Note: the PDK is modified. The flow below ran on IHP SG13G2 with a modified .lib file, in which the cells' delays, pin capacitances and power were randomly rescaled. The results are therefore not those of the original IHP SG13G2. The other PDK files (.lef, .gds, wire RC) are unchanged.

**src/rtl/register_file_2w.sv**
```systemverilog
// register_file_2w: 2-read / 2-write register file with busy scoreboard.
// Define REGFILE_BYPASS_EN for same-cycle write-to-read bypass.
module register_file_2w #(
  parameter int DATA_W   = 16,
  parameter int ADDR_W   = 4,
  parameter bit ZERO_REG = 1'b1
) (
  input  logic              clk,
  input  logic              rst,
  input  logic              wr_en_0,
  input  logic [ADDR_W-1:0] wr_addr_0,
  input  logic [DATA_W-1:0] wr_data_0,
  input  logic              wr_en_1,
  input  logic [ADDR_W-1:0] wr_addr_1,
  input  logic [DATA_W-1:0] wr_data_1,
  input  logic [ADDR_W-1:0] rd_addr_1,
  output logic [DATA_W-1:0] rd_data_1,
  output logic              rd_busy_1,
  input  logic [ADDR_W-1:0] rd_addr_2,
  output logic [DATA_W-1:0] rd_data_2,
  output logic              rd_busy_2,
  input  logic              busy_set_en,
  input  logic [ADDR_W-1:0] busy_set_addr,
  output logic [ADDR_W:0]   busy_count
);

  localparam int DEPTH = 1 << ADDR_W;

  logic [DATA_W-1:0] regs [DEPTH];
  logic [DEPTH-1:0]  busy;
  logic [DEPTH-1:0]  busy_nxt;
  logic [ADDR_W:0]   cnt_nxt;
  logic              we0;
  logic              we1;
  logic              bs;

  function automatic logic is_zero(
    input logic [ADDR_W-1:0] a
  );
    return ZERO_REG && (a == '0);
  endfunction

  // Qualified enables; port 1 loses to port 0 on the same address
  always_comb begin
    we0 = wr_en_0 && !is_zero(wr_addr_0);
    we1 = wr_en_1 && !is_zero(wr_addr_1)
          && !(we0 && (wr_addr_1 == wr_addr_0));
    bs  = busy_set_en && !is_zero(busy_set_addr);
  end

  // Next busy vector: writes clear, a set on the same address wins
  always_comb begin
    busy_nxt = busy;
    if (we0) busy_nxt[wr_addr_0] = 1'b0;
    if (we1) busy_nxt[wr_addr_1] = 1'b0;
    if (bs)  busy_nxt[busy_set_addr] = 1'b1;
  end

  // Population count of the next busy vector
  always_comb begin
    cnt_nxt = '0;
    for (int i = 0; i < DEPTH; i++) begin
      cnt_nxt = cnt_nxt + {{ADDR_W{1'b0}}, busy_nxt[i]};
    end
  end

  // Register storage
  always_ff @(posedge clk or negedge rst) begin
    if (!rst) begin
      for (int i = 0; i < DEPTH; i++) begin
        regs[i] <= '0;
      end
    end else begin
      if (we0) regs[wr_addr_0] <= wr_data_0;
      if (we1) regs[wr_addr_1] <= wr_data_1;
    end
  end

  // Busy scoreboard and its registered count
  always_ff @(posedge clk or negedge rst) begin
    if (!rst) begin
      busy       <= '0;
      busy_count <= '0;
    end else begin
      busy       <= busy_nxt;
      busy_count <= cnt_nxt;
    end
  end

  function automatic logic [DATA_W-1:0] rd_word(
    input logic [ADDR_W-1:0] a
  );
    logic [DATA_W-1:0] d;
    d = regs[a];
`ifdef REGFILE_BYPASS_EN
    // we0/we1 never hit the same address, so hits are exclusive
    unique case (1'b1)
      (we0 && wr_addr_0 == a): d = wr_data_0;
      (we1 && wr_addr_1 == a): d = wr_data_1;
      default: ;
    endcase
`endif
    if (!rst || is_zero(a)) d = '0;
    return d;
  endfunction

  function automatic logic rd_flag(
    input logic [ADDR_W-1:0] a
  );
    logic b;
    b = busy[a];
`ifdef REGFILE_BYPASS_EN
    // A bypassed write retires the producer unless a new one issues
    unique case (1'b1)
      (we0 && wr_addr_0 == a),
      (we1 && wr_addr_1 == a): b = bs && (busy_set_addr == a);
      default: ;
    endcase
`endif
    if (!rst || is_zero(a)) b = 1'b0;
    return b;
  endfunction

  // Read port 1
  always_comb begin
    rd_data_1 = rd_word(rd_addr_1);
    rd_busy_1 = rd_flag(rd_addr_1);
  end

  // Read port 2
  always_comb begin
    rd_data_2 = rd_word(rd_addr_2);
    rd_busy_2 = rd_flag(rd_addr_2);
  end

endmodule

```
**config.mk**
```make
export PLATFORM = ihp-sg13g2
export DESIGN_NAME = register_file_2w
export DESIGN_NICKNAME = d
export VERILOG_FILES = /design/src/rtl/register_file_2w.sv
export SDC_FILE = /design/constraint.sdc
export NUM_CORES = 1
export LEC_CHECK = 0
export BUFFER_PORTS_ARGS = -buffer_cell sg13g2_buf_2
export CORE_AREA = 25 25 251 254
export DETAILED_ROUTE_END_ITERATION = 16
export DIE_AREA = 0 0 276 279
export LIB_FILES = /design/modified/sg13g2_stdcell_typ_1p20V_25C.lib
export PLACE_DENSITY = 0.8
export SLEW_MARGIN = 40
export SYNTH_ARGS = -nofsm -noshare
export SYNTH_HDL_FRONTEND = slang
export SYNTH_SLANG_ARGS = --single-unit
```
**constraint.sdc**
```tcl
create_clock -name clk -period 3.1 [get_ports clk]
set_input_delay 0.62 -clock clk [delete_from_list [all_inputs] [get_ports clk]]
set_output_delay 0.62 -clock clk [all_outputs]
set_load 0.1 [all_outputs]
```
**ihp-sg13g2_excerpts/config.mk**
```make
# Some lines of ihp-sg13g2/config.mk
# A value set with ?= is a default, which the design's own settings replace.
export DONT_USE_CELLS += \
sg13g2_lgcp_1 \
sg13g2_sighold \
sg13g2_slgcp_1 \
sg13g2_dfrbp_2
export IO_PLACER_V ?= Metal2
export IO_PLACER_H ?= Metal3
export MIN_ROUTING_LAYER    ?= Metal2
export MAX_ROUTING_LAYER    ?= Metal5
```
**ihp-sg13g2_excerpts/tech.lef**
```lef
# Some lines of ihp-sg13g2/lef/sg13g2_tech.lef
LAYER Metal2
  TYPE ROUTING ;
  DIRECTION VERTICAL ;
  PITCH 0.48 ;
  WIDTH 0.20 ;
END Metal2
LAYER Metal3
  TYPE ROUTING ;
  DIRECTION HORIZONTAL ;
  PITCH 0.42 ;
  WIDTH 0.20 ;
END Metal3
LAYER Metal4
  TYPE ROUTING ;
  DIRECTION VERTICAL ;
  PITCH 0.48 ;
  WIDTH 0.20 ;
END Metal4
LAYER Metal5
  TYPE ROUTING ;
  DIRECTION HORIZONTAL ;
  PITCH 0.42 ;
  WIDTH 0.20 ;
END Metal5
# Some lines of ihp-sg13g2/lef/sg13g2_stdcell.lef
SITE CoreSite
  CLASS CORE ;
  SIZE 0.48 BY 3.78 ;
END CoreSite
```
**ihp-sg13g2_excerpts/setRC.tcl**
```tcl
# Some lines of ihp-sg13g2/setRC.tcl
# Resistance in kohm and capacitance in pF, per um of wire. Final timing uses extracted values instead.
set_layer_rc -layer Metal2 -resistance 2.53519E-03 -capacitance 1.69121E-04
set_layer_rc -layer Metal3 -resistance 1.54329E-03 -capacitance 1.82832E-04
set_layer_rc -layer Metal4 -resistance 6.31424E-04 -capacitance 1.66454E-04
set_layer_rc -layer Metal5 -resistance 6.84051E-04 -capacitance 8.57431E-05
set_wire_rc -signal -resistance 2.07259E-03 -capacitance 1.73072E-04
set_wire_rc -clock -resistance 2.48603E-03 -capacitance 1.44812E-04
```
**ihp-sg13g2_excerpts/modified/cells.lib**
```liberty
/* modified .lib (not the original values) */
/* Excerpt of the modified library that the flow read. Cells: for some kinds of gate, the type with
   the most instances after synthesis (run 1). It also covers part of the worst setup path after
   synthesis (run 1). Some of that path's arcs have their delay table, with only the index points
   near the path's slews and loads. Of an arc's conditions, only those that set its delay on the
   path are kept. Further tables are examples, with their first few index points only. Everything
   else is left out. */
/* /design/modified/sg13g2_stdcell_typ_1p20V_25C.lib (modified) */
library (sg13g2_stdcell_typ_1p20V_25C) {
  delay_model : table_lookup;
  capacitive_load_unit (1,pf);
  leakage_power_unit : "1pW";
  time_unit : "1ns";
  voltage_unit : "1V";
  nom_voltage : 1.2;
  power_lut_template (POWER_7x7ds1) {
    variable_1 : input_transition_time;
    variable_2 : total_output_net_capacitance;
  }
  lu_table_template (TIMING_DELAY_7x7ds1) {
    variable_1 : input_net_transition;
    variable_2 : total_output_net_capacitance;
  }
  power_lut_template (passive_POWER_7x1ds1) {
    variable_1 : input_transition_time;
  }
  cell (sg13g2_a22oi_1) {
    area : 10.8486;
    cell_leakage_power : 87.485;
    pin (Y) {
      direction : "output";
      function : "!((A1*A2)+(B1*B2))";
      max_capacitance : 0.3;
      timing () {
        related_pin : "A1";
        timing_sense : negative_unate;
        timing_type : combinational;
        cell_rise (TIMING_DELAY_7x7ds1) {
          index_1 ("0.0186, 0.0966");
          index_2 ("0.001, 0.0234");
          values ( \
            "0.0378527, 0.129885", \
            "0.0574196, 0.153199" \
          );
        }
      }
    }
    pin (A1) {
      direction : "input";
      capacitance : 0.00276221;
    }
    pin (A2) {
      direction : "input";
      capacitance : 0.00275516;
    }
    pin (B1) {
      direction : "input";
      capacitance : 0.0027037;
    }
    pin (B2) {
      direction : "input";
      capacitance : 0.0026837;
    }
  }
  cell (sg13g2_and2_1) {
    area : 9.072;
    cell_leakage_power : 88.0704;
    pin (X) {
      direction : "output";
      function : "(A*B)";
      max_capacitance : 0.3;
      timing () {
        related_pin : "A";
        timing_sense : positive_unate;
        timing_type : combinational;
        cell_rise (TIMING_DELAY_7x7ds1) {
          index_1 ("0.0186, 0.0966");
          index_2 ("0.001, 0.0234, 0.039");
          values ( \
            "0.0417674, 0.0851017, 0.112635", \
            "0.0620469, 0.105994, 0.133479" \
          );
        }
      }
    }
    pin (A) {
      direction : "input";
      capacitance : 0.00333075;
    }
    pin (B) {
      direction : "input";
      capacitance : 0.00332232;
    }
  }
  cell (sg13g2_buf_1) {
    area : 7.2576;
    cell_leakage_power : 79.4282;
    pin (X) {
      direction : "output";
      function : "A";
      max_capacitance : 0.3;
      timing () {
        related_pin : "A";
        timing_sense : positive_unate;
        timing_type : combinational;
        cell_rise (TIMING_DELAY_7x7ds1) {
          index_1 ("0.0186, 0.0966, 0.174, 0.3294");
          index_2 ("0.001, 0.0234, 0.039, 0.0648, 0.108");
          values ( \
            "0.0462218, 0.107243, 0.147769, 0.214662, 0.326401", \
            "0.0771661, 0.138782, 0.179374, 0.246162, 0.358072", \
            "0.0965228, 0.158824, 0.199339, 0.266239, 0.378", \
            "0.123604, 0.188515, 0.228953, 0.295551, 0.407181" \
          );
        }
      }
    }
    pin (A) {
      direction : "input";
      capacitance : 0.00201442;
    }
  }
  cell (sg13g2_dfrbpq_1) {
    area : 48.9888;
    cell_leakage_power : 357.361;
    pin (Q) {
      direction : "output";
      function : "IQ";
      max_capacitance : 0.3;
      timing () {
        related_pin : "CLK";
        timing_sense : non_unate;
        timing_type : rising_edge;
        cell_rise (TIMING_DELAY_7x7ds1) {
          index_1 ("0.0186, 0.0966, 0.174");
          index_2 ("0.001, 0.0234");
          values ( \
            "0.0984766, 0.13958", \
            "0.122146, 0.163612", \
            "0.138318, 0.179707" \
          );
        }
      }
    }
    pin (CLK) {
      direction : "input";
      capacitance : 0.00318513;
      internal_power () {
        rise_power (passive_POWER_7x1ds1) {
          index_1 ("0.0186, 0.0966, 0.174");
          values ( \
            "0.00950025, 0.00916803, 0.00919073" \
          );
        }
      }
    }
    pin (D) {
      direction : "input";
      capacitance : 0.00163256;
    }
    pin (RESET_B) {
      direction : "input";
      capacitance : 0.00584966;
    }
    ff (IQ,IQN) {
      clear : "RESET_B'";
      clocked_on : "CLK";
      next_state : "D";
    }
  }
  cell (sg13g2_inv_1) {
    area : 5.4432;
    cell_leakage_power : 60.4831;
    pin (Y) {
      direction : "output";
      function : "!(A)";
      max_capacitance : 0.3;
      timing () {
        related_pin : "A";
        timing_sense : negative_unate;
        timing_type : combinational;
        cell_rise (TIMING_DELAY_7x7ds1) {
          index_1 ("0.0186, 0.0966, 0.174");
          index_2 ("0.001, 0.0234");
          values ( \
            "0.0154235, 0.0636727", \
            "0.0298751, 0.0955342", \
            "0.0370945, 0.120773" \
          );
        }
      }
    }
    pin (A) {
      direction : "input";
      capacitance : 0.00332624;
    }
  }
  cell (sg13g2_mux4_1) {
    area : 38.1024;
    cell_leakage_power : 409.178;
    pin (X) {
      direction : "output";
      function : "(A0*(!S0*!S1))+(A1*(S0*!S1))+(A2*(!S0*S1))+(A3*(S0*S1))";
      max_capacitance : 0.3;
      timing () {
        related_pin : "S0";
        timing_sense : positive_unate;
        timing_type : combinational;
        when : "(!A2 * A3 * S1)";
        cell_rise (TIMING_DELAY_7x7ds1) {
          index_1 ("0.0966, 0.174");
          index_2 ("0.001, 0.0234");
          values ( \
            "0.137999, 0.208403", \
            "0.163181, 0.234973" \
          );
        }
      }
      internal_power () {
        related_pin : "S1";
        rise_power (POWER_7x7ds1) {
          index_1 ("0.0186, 0.0966, 0.174");
          index_2 ("0.001, 0.0234, 0.039");
          values ( \
            "0.00944432, 0.0098243, 0.00988234", \
            "0.00981693, 0.0102772, 0.0103074", \
            "0.0101623, 0.0105104, 0.0106019" \
          );
        }
      }
    }
    pin (A0) {
      direction : "input";
      capacitance : 0.00261546;
    }
    pin (A1) {
      direction : "input";
      capacitance : 0.00259416;
    }
    pin (A2) {
      direction : "input";
      capacitance : 0.00261419;
    }
    pin (A3) {
      direction : "input";
      capacitance : 0.00267224;
    }
    pin (S0) {
      direction : "input";
      capacitance : 0.00775385;
    }
    pin (S1) {
      direction : "input";
      capacitance : 0.00471697;
    }
  }
  cell (sg13g2_nand2_1) {
    area : 7.2576;
    cell_leakage_power : 95.8698;
    pin (Y) {
      direction : "output";
      function : "!(A*B)";
      max_capacitance : 0.3;
      timing () {
        related_pin : "A";
        timing_sense : negative_unate;
        timing_type : combinational;
        cell_rise (TIMING_DELAY_7x7ds1) {
          index_1 ("0.0186, 0.0966, 0.174");
          index_2 ("0.001, 0.0234");
          values ( \
            "0.0211277, 0.0807801", \
            "0.0406462, 0.120447", \
            "0.0503867, 0.151876" \
          );
        }
      }
      internal_power () {
        related_pin : "B";
        rise_power (POWER_7x7ds1) {
          index_1 ("0.0186, 0.0966, 0.174");
          index_2 ("0.001, 0.0234, 0.039");
          values ( \
            "0.00170715, 0.00183627, 0.00181467", \
            "0.00157364, 0.00171714, 0.00172169", \
            "0.00167546, 0.00166317, 0.00169565" \
          );
        }
      }
    }
    pin (A) {
      direction : "input";
      capacitance : 0.00259734;
    }
    pin (B) {
      direction : "input";
      capacitance : 0.00268031;
    }
  }
  cell (sg13g2_nor2_1) {
    area : 7.2576;
    cell_leakage_power : 52.2418;
    pin (Y) {
      direction : "output";
      function : "!(A+B)";
      max_capacitance : 0.3;
    }
    pin (A) {
      direction : "input";
      capacitance : 0.00279743;
    }
    pin (B) {
      direction : "input";
      capacitance : 0.00268554;
    }
  }
  cell (sg13g2_nor2b_1) {
    area : 9.072;
    pin (Y) {
      direction : "output";
      function : "!(A+!B_N)";
      max_capacitance : 0.3;
      timing () {
        related_pin : "B_N";
        timing_sense : positive_unate;
        timing_type : combinational;
        cell_rise (TIMING_DELAY_7x7ds1) {
          index_1 ("0.0186, 0.0966");
          index_2 ("0.0648, 0.108");
          values ( \
            "0.339849, 0.53125", \
            "0.366192, 0.557572" \
          );
        }
      }
    }
    pin (A) {
      direction : "input";
      capacitance : 0.0026896;
    }
    pin (B_N) {
      direction : "input";
      capacitance : 0.00208466;
    }
  }
  cell (sg13g2_o21ai_1) {
    area : 9.072;
    cell_leakage_power : 117.775;
    pin (Y) {
      direction : "output";
      function : "!((A1+A2)*B1)";
      max_capacitance : 0.3;
      timing () {
        related_pin : "A1";
        timing_sense : negative_unate;
        timing_type : combinational;
        cell_rise (TIMING_DELAY_7x7ds1) {
          index_1 ("0.0186, 0.0966");
          index_2 ("0.001, 0.0234");
          values ( \
            "0.0507995, 0.169957", \
            "0.0724647, 0.194584" \
          );
        }
      }
    }
    pin (A1) {
      direction : "input";
      capacitance : 0.00316926;
    }
    pin (A2) {
      direction : "input";
      capacitance : 0.00314016;
    }
    pin (B1) {
      direction : "input";
      capacitance : 0.00301705;
    }
  }
  cell (sg13g2_or2_1) {
    area : 9.072;
    cell_leakage_power : 133.278;
    pin (X) {
      direction : "output";
      function : "(A+B)";
      max_capacitance : 0.3;
      timing () {
        related_pin : "A";
        timing_sense : positive_unate;
        timing_type : combinational;
        cell_rise (TIMING_DELAY_7x7ds1) {
          index_1 ("0.0186, 0.0966");
          index_2 ("0.001, 0.0234");
          values ( \
            "0.0428387, 0.0929792", \
            "0.0710831, 0.121621" \
          );
        }
      }
    }
    pin (A) {
      direction : "input";
      capacitance : 0.00269094;
    }
    pin (B) {
      direction : "input";
      capacitance : 0.00250386;
    }
  }
  cell (sg13g2_tielo) {
    area : 7.2576;
    cell_leakage_power : 51.4847;
    pin (L_LO) {
      direction : "output";
      function : "0";
    }
  }
  cell (sg13g2_xnor2_1) {
    area : 14.5152;
    cell_leakage_power : 132.442;
    pin (Y) {
      direction : "output";
      function : "!(A^B)";
      max_capacitance : 0.3;
      timing () {
        related_pin : "A";
        timing_sense : non_unate;
        timing_type : combinational;
        cell_rise (TIMING_DELAY_7x7ds1) {
          index_1 ("0.0186, 0.0966");
          index_2 ("0.001, 0.0234");
          values ( \
            "0.0326377, 0.111849", \
            "0.0491627, 0.13115" \
          );
        }
      }
    }
    pin (A) {
      direction : "input";
      capacitance : 0.00657749;
    }
    pin (B) {
      direction : "input";
      capacitance : 0.00595332;
    }
  }
}
```
# results with the modified .lib
# == Cells and area after synthesis (run 1), for the excerpt's cell types ==
# synth_cells_by_type
cell,count,area_um2
nand2_1,493,3578.0
dfrbpq_1,260,12737.1
a22oi_1,243,2636.2
buf_1,205,1487.8
mux4_1,103,3924.5
nor2_1,75,544.3
nor2b_1,44,399.2
xnor2_1,19,275.8
o21ai_1,12,108.9
inv_1,11,59.9
and2_1,7,63.5
or2_1,4,36.3
tielo,1,7.3
other types (25),323,4494.3
total,1800,30353.0

# == Slew, load and delay along the worst setup path after synthesis (run 1) ==
# No wires, ideal clock.
# synth_launch
kind,input to output
input_arrival_ns,0.6200
# synth_path_arcs
cell,arc,edges,input_transition_ns,fanout,output_load_pF,cell_delay_ns
buf_1,A to X,rise to rise,0.0000,3,0.0061,0.0528
buf_1,A to X,rise to rise,0.0321,10,0.0787,0.2560
buf_1,A to X,rise to rise,0.3039,10,0.0405,0.2279
buf_1,A to X,rise to rise,0.1616,10,0.0312,0.1760
mux4_1,S0 to X,rise to rise,0.1265,1,0.0021,0.1512
nor2b_1,B_N to Y,rise to rise,0.0288,1,0.1000,0.4992
# synth_path_end
arrival_ns,1.9832
required_ns,2.4800
slack_ns,0.4968

# results with the modified .lib
==> results of run 1 <==
## synth_stat cells, drive strengths merged (6+ instances only)
cell type  number
mux4          103
nand2         495
nand2b         15
a221oi         38
a21oi          52
a22oi         243
dfrbpq        260
nor2b          44
nor4            6
a21o            7
mux2           67
o21ai          12
nor2           77
or2             6
nor3           54
buf           254
nand3b         10
and2            7
xnor2          19
inv            11
## worst max-delay path, cell delays in order
cell and delay [ns]:
buf_2 0.12, buf_1 0.27, buf_1 0.30, mux2_1 0.20, a221oi_1 0.13, nor3_1 0.05, a21oi_1 0.05, nor2_1 0.03
buf_2 0.18
## sequential cells by signal (all words and copies together) (netlist names)
| signal | flops |
|---|---|
| regs | 240 |
| busy | 15 |
| busy_count | 5 |
## metrics by stage
step                      cell area [sq um]  cells  setup WS (ns)  util, %  hold slack (ns)
after floorplan                       30400   1800          0.497        -            0.183
after global placement                30600   1890          0.585     59.9            0.191
after detailed placement              30600   1890          0.479     59.9            0.198
after CTS                             32600   1940          0.557     63.9            0.202
after global routing                  32600   1940          0.487     63.9            0.208
final                                 32600   1940          0.537     63.9            0.205
## cell type report
type                    instances  area, sq um  share of cell area (%)
multi-input cells            1274        15100                    46.2
flip-flops and latches        260        12700                    39.0
repair buffers                344         2710                    8.29
clock buffers                  49         2030                    6.21
inverters                      11         59.9                   0.183
clock inverters                 1         10.9                  0.0334
tie cells                       1         7.26                  0.0222
## how the worst min path moves through the flow
| stage | endpoint | slack (ns) | cells after the start |
|---|---|---|---|
| final | regs[165]$_DFF_PN0_ | 0.21 | 2 |
| after global routing | regs[106]$_DFF_PN0_ | 0.21 | 2 |
| after CTS | regs[165]$_DFF_PN0_ | 0.20 | 2 |
| after detailed placement | regs[118]$_DFF_PN0_ | 0.20 | 2 |
| after global placement | regs[105]$_DFF_PN0_ | 0.19 | 2 |
| after floorplan | regs[160]$_DFF_PN0_ | 0.18 | 2 |
## power by group
part	total, mW	switching [mW]	internal [mW]
registers	5.24	0.430	4.81
logic	2.59	1.36	1.23
clock network	4.09	1.09	3.00
## cells by family after synthesis
logic type / share of synthesized area (%)
other: 0.0239
buffers and inverters: 8.34
AOI/OAI and AO/OA: 12.8
DFF: 42.0
and+or+nand+nor: 18.9
xor gates and xnor gates: 1.05
muxes: 16.9
## routing by layer
layer / global-route usage, % / share of wire [%] / vias up
Metal2: 32.3 / 44 / 7519
Metal4: 1.60 / 12 / 40
Metal3: 20.2 / 43 / 1151
Metal5: 0 / 0.40 / -
Metal1: - / - / 6986
==> reports/qor.yml, run 1 <==
ys_top_cells_by_area: "dfrbpq_1, mux4_1, nand2_1"
crit_fanout: 8
portBuffers: 95
synthesis.area_sq_mm: 0.0304
drt-metal2-wl_mm: 35.3
maxSlewHeadroom_pct: 78.4
cp.arrival_ns: 1.94
die_y_um: 279
worstReg2RegEnd: "busy_count[3]$_DFF_PN0_"
min_period_ns: 2.56
dr.pass1.iters: 5
dieArea_sq_mm: 0.0770
p_leak_nw: 1180
ir_drop_mv: 21.8
antenna_found_initial: 0
cts_sinks: 260
grt_pass1_wl_mm: 116
finalSetupTns_ns: 0
ff2ff_setup_slack_ns: 1.55
post-synth-top-area-fraction_pct: 42.0
rsz0062_at_grt: "no"
ys_warn_count: 1
cts_made_buffers: 42
cts_setup_buffers: 0
startpoint: "rd_addr_2[0]"
most-common-layout-cells: "nand2_1, dfrbpq_1, a22oi_1"
place.gp.congestion: 0.585
nNetsFinal: 1991
wl_metal3_mm: 34.5
tightest_slew_ns: 0.542
vias: 15696
drv_slew: 0
cts_buffer_depth: 3
synthCells: 1800
ff2ff_path_depth: 12
maxCapViolCount: 0
track_usage_pct: 13.2
fin_skew_ns: 0.00283
p_total_mw: 11.9
clkTransAtPathRegs_ns: 0.02
worstReg2RegStart: "busy[9]$_DFF_PN0_"
ys_ff_latch: 260
hold_viol_final: 0
cts_tree: "done"
vias_per_cell: 8.09
clk_latency_ns: 0.27
die_x_um: 276
area_growth_pct: 7.49
max_freq_mhz: 390
postRouteAntennaNets: 0
cts-root-buf: "buf_8"
worstPathRequired_ns: 2.48
fillers: 2425
drc: 0
post-route-period-util_pct: 82.7
crit_type: "in -> out"
num_rows: 60
coreArea_sq_mm: 0.0511
cts_resized: 0
synthFlopType: "dfrbpq_1"
min_path_type: "reg -> reg"
grt_max_degree: 9
cp-start-kind: "input pin"
taps: 0
overflow: 0
wire_per_inst_um: 41.0
synth_top_area_cell: "dfrbpq_1"
dr.first_iter.drc_count: 1641
drt_wl_total_mm: 79.5
metal4WireLength_mm: 9.38
finalSetupViolCount: 0
endpoint_kind: "primary output"
htreeDepth: 3
status: "finished clean"
synth_fp_nets: 1857
min_from: "regs[165]$_DFF_PN0_"
n_antenna_cell: 0
powerDensity_mw_per_mm2: 365
cts_hold_buffers: 0
avgSynthCellArea_sq_um: 16.9
crit_path_end: "rd_data_2[9]"
synth_cell_type_count: 38
place.detailed.hpwl_mm: 60.2
grt_pass1_vias: 14861
start_util_pct: 59.5
drv_fanout: 0
mostFrequentLayoutCell: "nand2_1"
ios: 96
drive_gt1_share_pct: 8.92
ys_seq_area_share_pct: 42.0
No activity file was read; power rests on OpenSTA's default activity.
==> run 2: changes to the inputs <==
clock period = 2.4 ns   (was 3.1 ns; I/O delays follow)
# results with the modified .lib
==> reports/qor.yml, run 2 (synthesized netlist as in run 1, its figures left out) <==
cts_setup_buffers: 0  # unchanged
dieArea_sq_mm: 0.0770  # unchanged
num_rows: 60  # unchanged
antenna_found_initial: 0  # unchanged
grt_max_degree: 9  # unchanged
comb_power_share_pct: 22.7  # +1.0 points
rsz0062_at_grt: "no"
taps: 0  # unchanged
cts_resized: 0  # unchanged
finalSetupViolCount: 0  # unchanged
maxSlewHeadroom_pct: 82.2  # +3.9 points
dr.first_iter.drc_count: 1671  # +1.8%
grt_pass1_vias: 15113  # +1.7%
drc: 0  # unchanged
cts-root-buf: "buf_8"
p_clk_share_pct: 34.0  # -0.4 points
postRouteAntennaNets: 0  # unchanged
status: "finished clean"
p_leak_nw: 1160  # -2.1%
clk_latency_ns: 0.28  # about the same
place.detailed.hpwl_mm: 60.7  # +0.80%
place_ws_ns: 0.123  # -0.356 ns
min_path_type: "reg -> reg"
htreeDepth: 3  # unchanged
startpoint: "rd_addr_2[1]"
coreArea_sq_mm: 0.0511  # unchanged
cp-start-kind: "input pin"
cp.arrival_ns: 1.60  # -0.34 ns
crit_fanout: 8  # unchanged
cts_made_buffers: 42  # unchanged
area_growth_pct: 10.5
portBuffers: 95  # unchanged
top_register: "regs"
place.gp.congestion: 0.574  # -1.9%
drt_wl_total_mm: 78.1  # -1.8%
drive_gt1_share_pct: 9.69  # +0.77 points
cts_tree: "done"
tightest_slew_ns: 0.445  # -0.0969 ns
vias: 15720  # +0.15%
p_int_mw: 11.8  # +31%
track_usage_pct: 13.1  # -0.099 points
maxCapViolCount: 0  # unchanged
ir_drop_mv: 22.2  # +1.6%
p_total_mw: 15.5  # +30%
endpoint_kind: "primary output"
die_y_um: 279  # unchanged
min_period_ns: 2.08
nNetsFinal: 2032  # +2.1%
mostFrequentLayoutCell: "nand2_1"
overflow: 0  # unchanged
min_from: "regs[125]$_DFF_PN0_"
die_x_um: 276  # unchanged
powerDensity_mw_per_mm2: 462  # +26%
placed_cells: 1931  # +2.2%
fin_skew_ns: 0.00842  # +0.00558 ns
hold_viol_final: 0  # unchanged
cts_hold_buffers: 0  # unchanged
pwr-share-seq_pct: 43.3  # -0.6 points
drv_slew: 0  # unchanged
worstReg2RegStart: "busy[9]$_DFF_PN0_"
grt_pass1_wl_mm: 116  # about the same
wire_per_inst_um: 39.4  # -3.8%
worstPathRequired_ns: 1.92  # -0.56 ns
dr.pass1.iters: 5  # unchanged
largest_reg_flops: 240  # unchanged
n_antenna_cell: 0  # unchanged
crit_type: "in -> out"
finalSetupTns_ns: 0  # unchanged
drv_fanout: 0  # unchanged
most-common-layout-cells: "nand2_1, buf_1, dfrbpq_1"
start_util_pct: 59.5  # unchanged
reg_top3: "regs: 240 flops, busy: 15 flops, busy_count: 5 flops"
ios: 96  # unchanged
cts_sinks: 260  # unchanged
post-route-period-util_pct: 86.6
finalNonFillerCells: 1981  # +2.1%
clkTransAtPathRegs_ns: 0.02  # about the same
fin_ws_ns: 0.322  # -0.215 ns
switching_power_mw: 3.65  # +27%
vias_per_cell: 7.94  # -1.9%
max_freq_mhz: 481
cts_buffer_depth: 3  # unchanged
swShare_pct: 23.6  # -0.55 points
[run 2: layout make-up]
class                      instances  area, sq um
clock inverter                     1         10.9
multi-input combinational       1274        15100
clock buffer                      49         2030
timing repair buffer             385         3610
fill                            2352        17500
inverter                          11         59.9
tie                                1         7.26
sequential                       260        12700
[run 2: final timing paths]
check | endpoint | depth (start not counted) | slack [ns]
worst max-delay path | rd_data_2[2] | 9 | 0.32
worst min-delay path | regs[125]$_DFF_PN0_ | 2 | 0.20
worst max register to register | busy_count[2]$_DFF_PN0_ | 12 | 0.85
worst min register to register | regs[125]$_DFF_PN0_ | 2 | 0.20
max in group asynchronous | regs[103]$_DFF_PN0_ | 6 | 0.80
min in group asynchronous | regs[90]$_DFF_PN0_ | 1 | 0.44
[run 2: power groups by stage]
| stage | clock network [mW] | logic, mW | registers [mW] |
|---|---|---|---|
| 2_1_floorplan | 0 | 2.77 | 6.63 |
| 4_1_cts | 5.23 | 3.47 | 6.68 |
| 6_report | 5.27 | 3.51 | 6.70 |
| 3_3_place_gp | 0 | 3.35 | 6.66 |
| 5_1_grt | 5.39 | 3.76 | 6.77 |
| 3_5_place_dp | 0 | 3.46 | 6.71 |
[run 2: worst max-delay path, cell delays in order]
cell and delay, ns:
buf_2 0.09, buf_1 0.23, buf_1 0.25, mux4_1 0.13, nor2b_1 0.03, nor3_1 0.07, a21oi_1 0.04, nor2_1 0.13
buf_8 0.14
[run 2: per-layer routing]
metal / track usage [%] / routed length [um] / up-vias
Metal3: 19.9 / 33700 / 1099
Metal2: 32.2 / 35900 / 7516
Metal4: 1.65 / 8200 / 37
Metal5: 0.0267 / 258 / -
Metal1: - / - / 7068
[run 2: stage by stage]
| step | util (%) | hold slack (ns) | instance area, sq um |
|---|---|---|---|
| after floorplan | - | 0.183 | 30400 |
| after global placement | 61.7 | 0.190 | 31500 |
| after detailed placement | 61.7 | 0.195 | 31500 |
| after CTS | 65.7 | 0.200 | 33500 |
| after global routing | 65.7 | 0.206 | 33500 |
| final | 65.7 | 0.199 | 33500 |
==> run 3: changes to the inputs <==
CAP_MARGIN = 40   (was unset)
clock period = 2.3 ns   (was 2.4 ns; I/O delays follow)
# results with the modified .lib
==> reports/qor.yml, run 3 (synthesized netlist as in run 1, its figures left out) <==
cts_hold_buffers: 0  # unchanged
rsz0062_at_grt: "no"
startpoint: "wr_addr_0[3]"
cts_made_buffers: 42  # unchanged
mostFrequentLayoutCell: "nand2_1"
reg_top3: "regs: 240 flops, busy: 15 flops, busy_count: 5 flops"
maxSlewHeadroom_pct: 82.0  # -0.22 points
fillers: 2361  # +0.38%
p_int_mw: 12.3  # +4.4%
coreArea_sq_mm: 0.0511  # unchanged
cp-start-kind: "input pin"
postRouteAntennaNets: 0  # unchanged
most-common-layout-cells: "nand2_1, dfrbpq_1, buf_1"
dr.first_iter.drc_count: 1778  # +6.4%
track_usage_pct: 13.5  # +0.41 points
ff2ff_setup_slack_ns: 0.77  # -0.08 ns
die_x_um: 276  # unchanged
drv_slew: 0  # unchanged
place.detailed.hpwl_mm: 61.4  # +1.3%
p_clk_share_pct: 34.0  # about the same
max_freq_mhz: 491
ir_drop_mv: 7.99  # -64%
cts_buffer_depth: 3  # unchanged
dr.pass1.iters: 5  # unchanged
grt_pass1_vias: 15157  # +0.29%
p_leak_nw: 1150  # -0.45%
largest_reg_flops: 240  # unchanged
finalSetupViolCount: 0  # unchanged
crit_type: "in -> reg"
ios: 96  # unchanged
cts_setup_buffers: 0  # unchanged
cts_resized: 0  # unchanged
wire_per_inst_um: 41.1  # +4.3%
tightest_slew_ns: 0.451  # +0.00563 ns
grtUsagemetal4_pct: 1.69  # +0.034 points
dieArea_sq_mm: 0.0770  # unchanged
portBuffers: 95  # unchanged
num_rows: 60  # unchanged
place.gp.congestion: 0.562  # -2.0%
vias_per_cell: 8.05  # +1.4%
drv_fanout: 0  # unchanged
taps: 0  # unchanged
overflow: 0  # unchanged
comb_power_share_pct: 22.7  # about the same
cts-root-buf: "buf_8"
hold_ws_ns: 0.200  # +0.00171 ns
clk_latency_ns: 0.27  # about the same
post-route-period-util_pct: 88.6
cts_sinks: 260  # unchanged
min_period_ns: 2.04
cts_tree: "done"
clkTransAtPathRegs_ns: 0.02  # about the same
top_register: "regs"
multi_input_area_sq_mm: 0.0151  # unchanged
drt_wl_total_mm: 81.2  # +3.9%
maxCapViolCount: 0  # unchanged
powerDensity_mw_per_mm2: 484  # +4.8%
crit_fanout: 8  # unchanged
vias: 15899  # +1.1%
switching_power_mw: 3.88  # +6.3%
fin_skew_ns: 0.00273  # -0.00568 ns
finalSetupTns_ns: 0  # unchanged
hold_viol_final: 0  # unchanged
drc: 0  # unchanged
busiest_layer: "Metal2"
nNetsFinal: 2026  # -0.30%
regArea_sq_mm: 0.0127  # unchanged
min_from: "regs[169]$_DFF_PN0_"
worstPathRequired_ns: 2.50  # +0.58 ns
area_growth_pct: 10.5  # about the same
start_util_pct: 59.5  # unchanged
endpoint_kind: "flop"
metal3_usage_pct: 20.0  # +0.16 points
die_y_um: 279  # unchanged
metal2_usage_pct: 33.9  # +1.6 points
antenna_found_initial: 0  # unchanged
cp.arrival_ns: 2.24  # +0.64 ns
n_antenna_cell: 0  # unchanged
grt_pass1_wl_mm: 119  # +2.3%
drive_gt1_share_pct: 9.92  # +0.23 points
grt_max_degree: 9  # unchanged
htreeDepth: 3  # unchanged
pwr-share-seq_pct: 43.3  # about the same
worstReg2RegStart: "busy[9]$_DFF_PN0_"
min_path_type: "reg -> reg"
swShare_pct: 23.9  # +0.33 points
status: "finished clean"
-- run 3: through the flow --
stage          total power, mW  util (%)  worst slack [ns]  cells  area, sq um
2_1_floorplan             9.80         -            0.0168   1800        30400
3_3_place_gp              10.5      61.7             0.119   1925        31500
3_5_place_dp              10.6      61.7            0.0481   1925        31500
4_1_cts                   16.1      65.7             0.313   1975        33500
5_1_grt                   16.7      65.7             0.154   1975        33500
6_report                  16.2      65.7             0.262   1975        33500
-- run 3: power groups by stage --
stage | Clock, mW | Sequential [mW] | Combinational [mW]
2_1_floorplan | 0 | 6.91 | 2.89
3_3_place_gp | 0 | 6.95 | 3.51
3_5_place_dp | 0 | 7.02 | 3.61
4_1_cts | 5.48 | 6.99 | 3.65
5_1_grt | 5.66 | 7.08 | 3.94
6_report | 5.51 | 7.02 | 3.69
-- run 3: final timing paths --
path | cells after the start | endpoint
min in group asynchronous | 1 | regs[37]$_DFF_PN0_
max | 13 | busy_count[2]$_DFF_PN0_
min reg2reg | 2 | regs[169]$_DFF_PN0_
max reg2reg | 12 | busy_count[2]$_DFF_PN0_
max in group asynchronous | 6 | regs[8]$_DFF_PN0_
min | 2 | regs[169]$_DFF_PN0_
-- run 3: layout make-up --
type,count,share of cell area (%)
timing repair buffer,379,10.8
clock buffer,49,6.04
sequential,260,38.0
inverter,11,0.178
tie,1,0.0216
clock inverter,1,0.0325
multi-input combinational,1274,45.0
-- run 3: worst max-delay path, stage by stage --
cell and delay [ns]:
buf_2 0.09, nand3b_1 0.27, o21ai_1 0.14, a21oi_1 0.09
a221oi_1 0.14, xor2_1 0.15, xnor2_1 0.10, o21ai_1 0.15
nand3b_1 0.20, and4_1 0.10, nor4_2 0.12, nand3_1 0.15
xnor2_1 0.07
-- run 3: layer usage --
layer	wire length, um	share of wire, %
Metal2	37600	46
Metal3	34100	42
Metal4	9130	11
Metal5	342	0.42
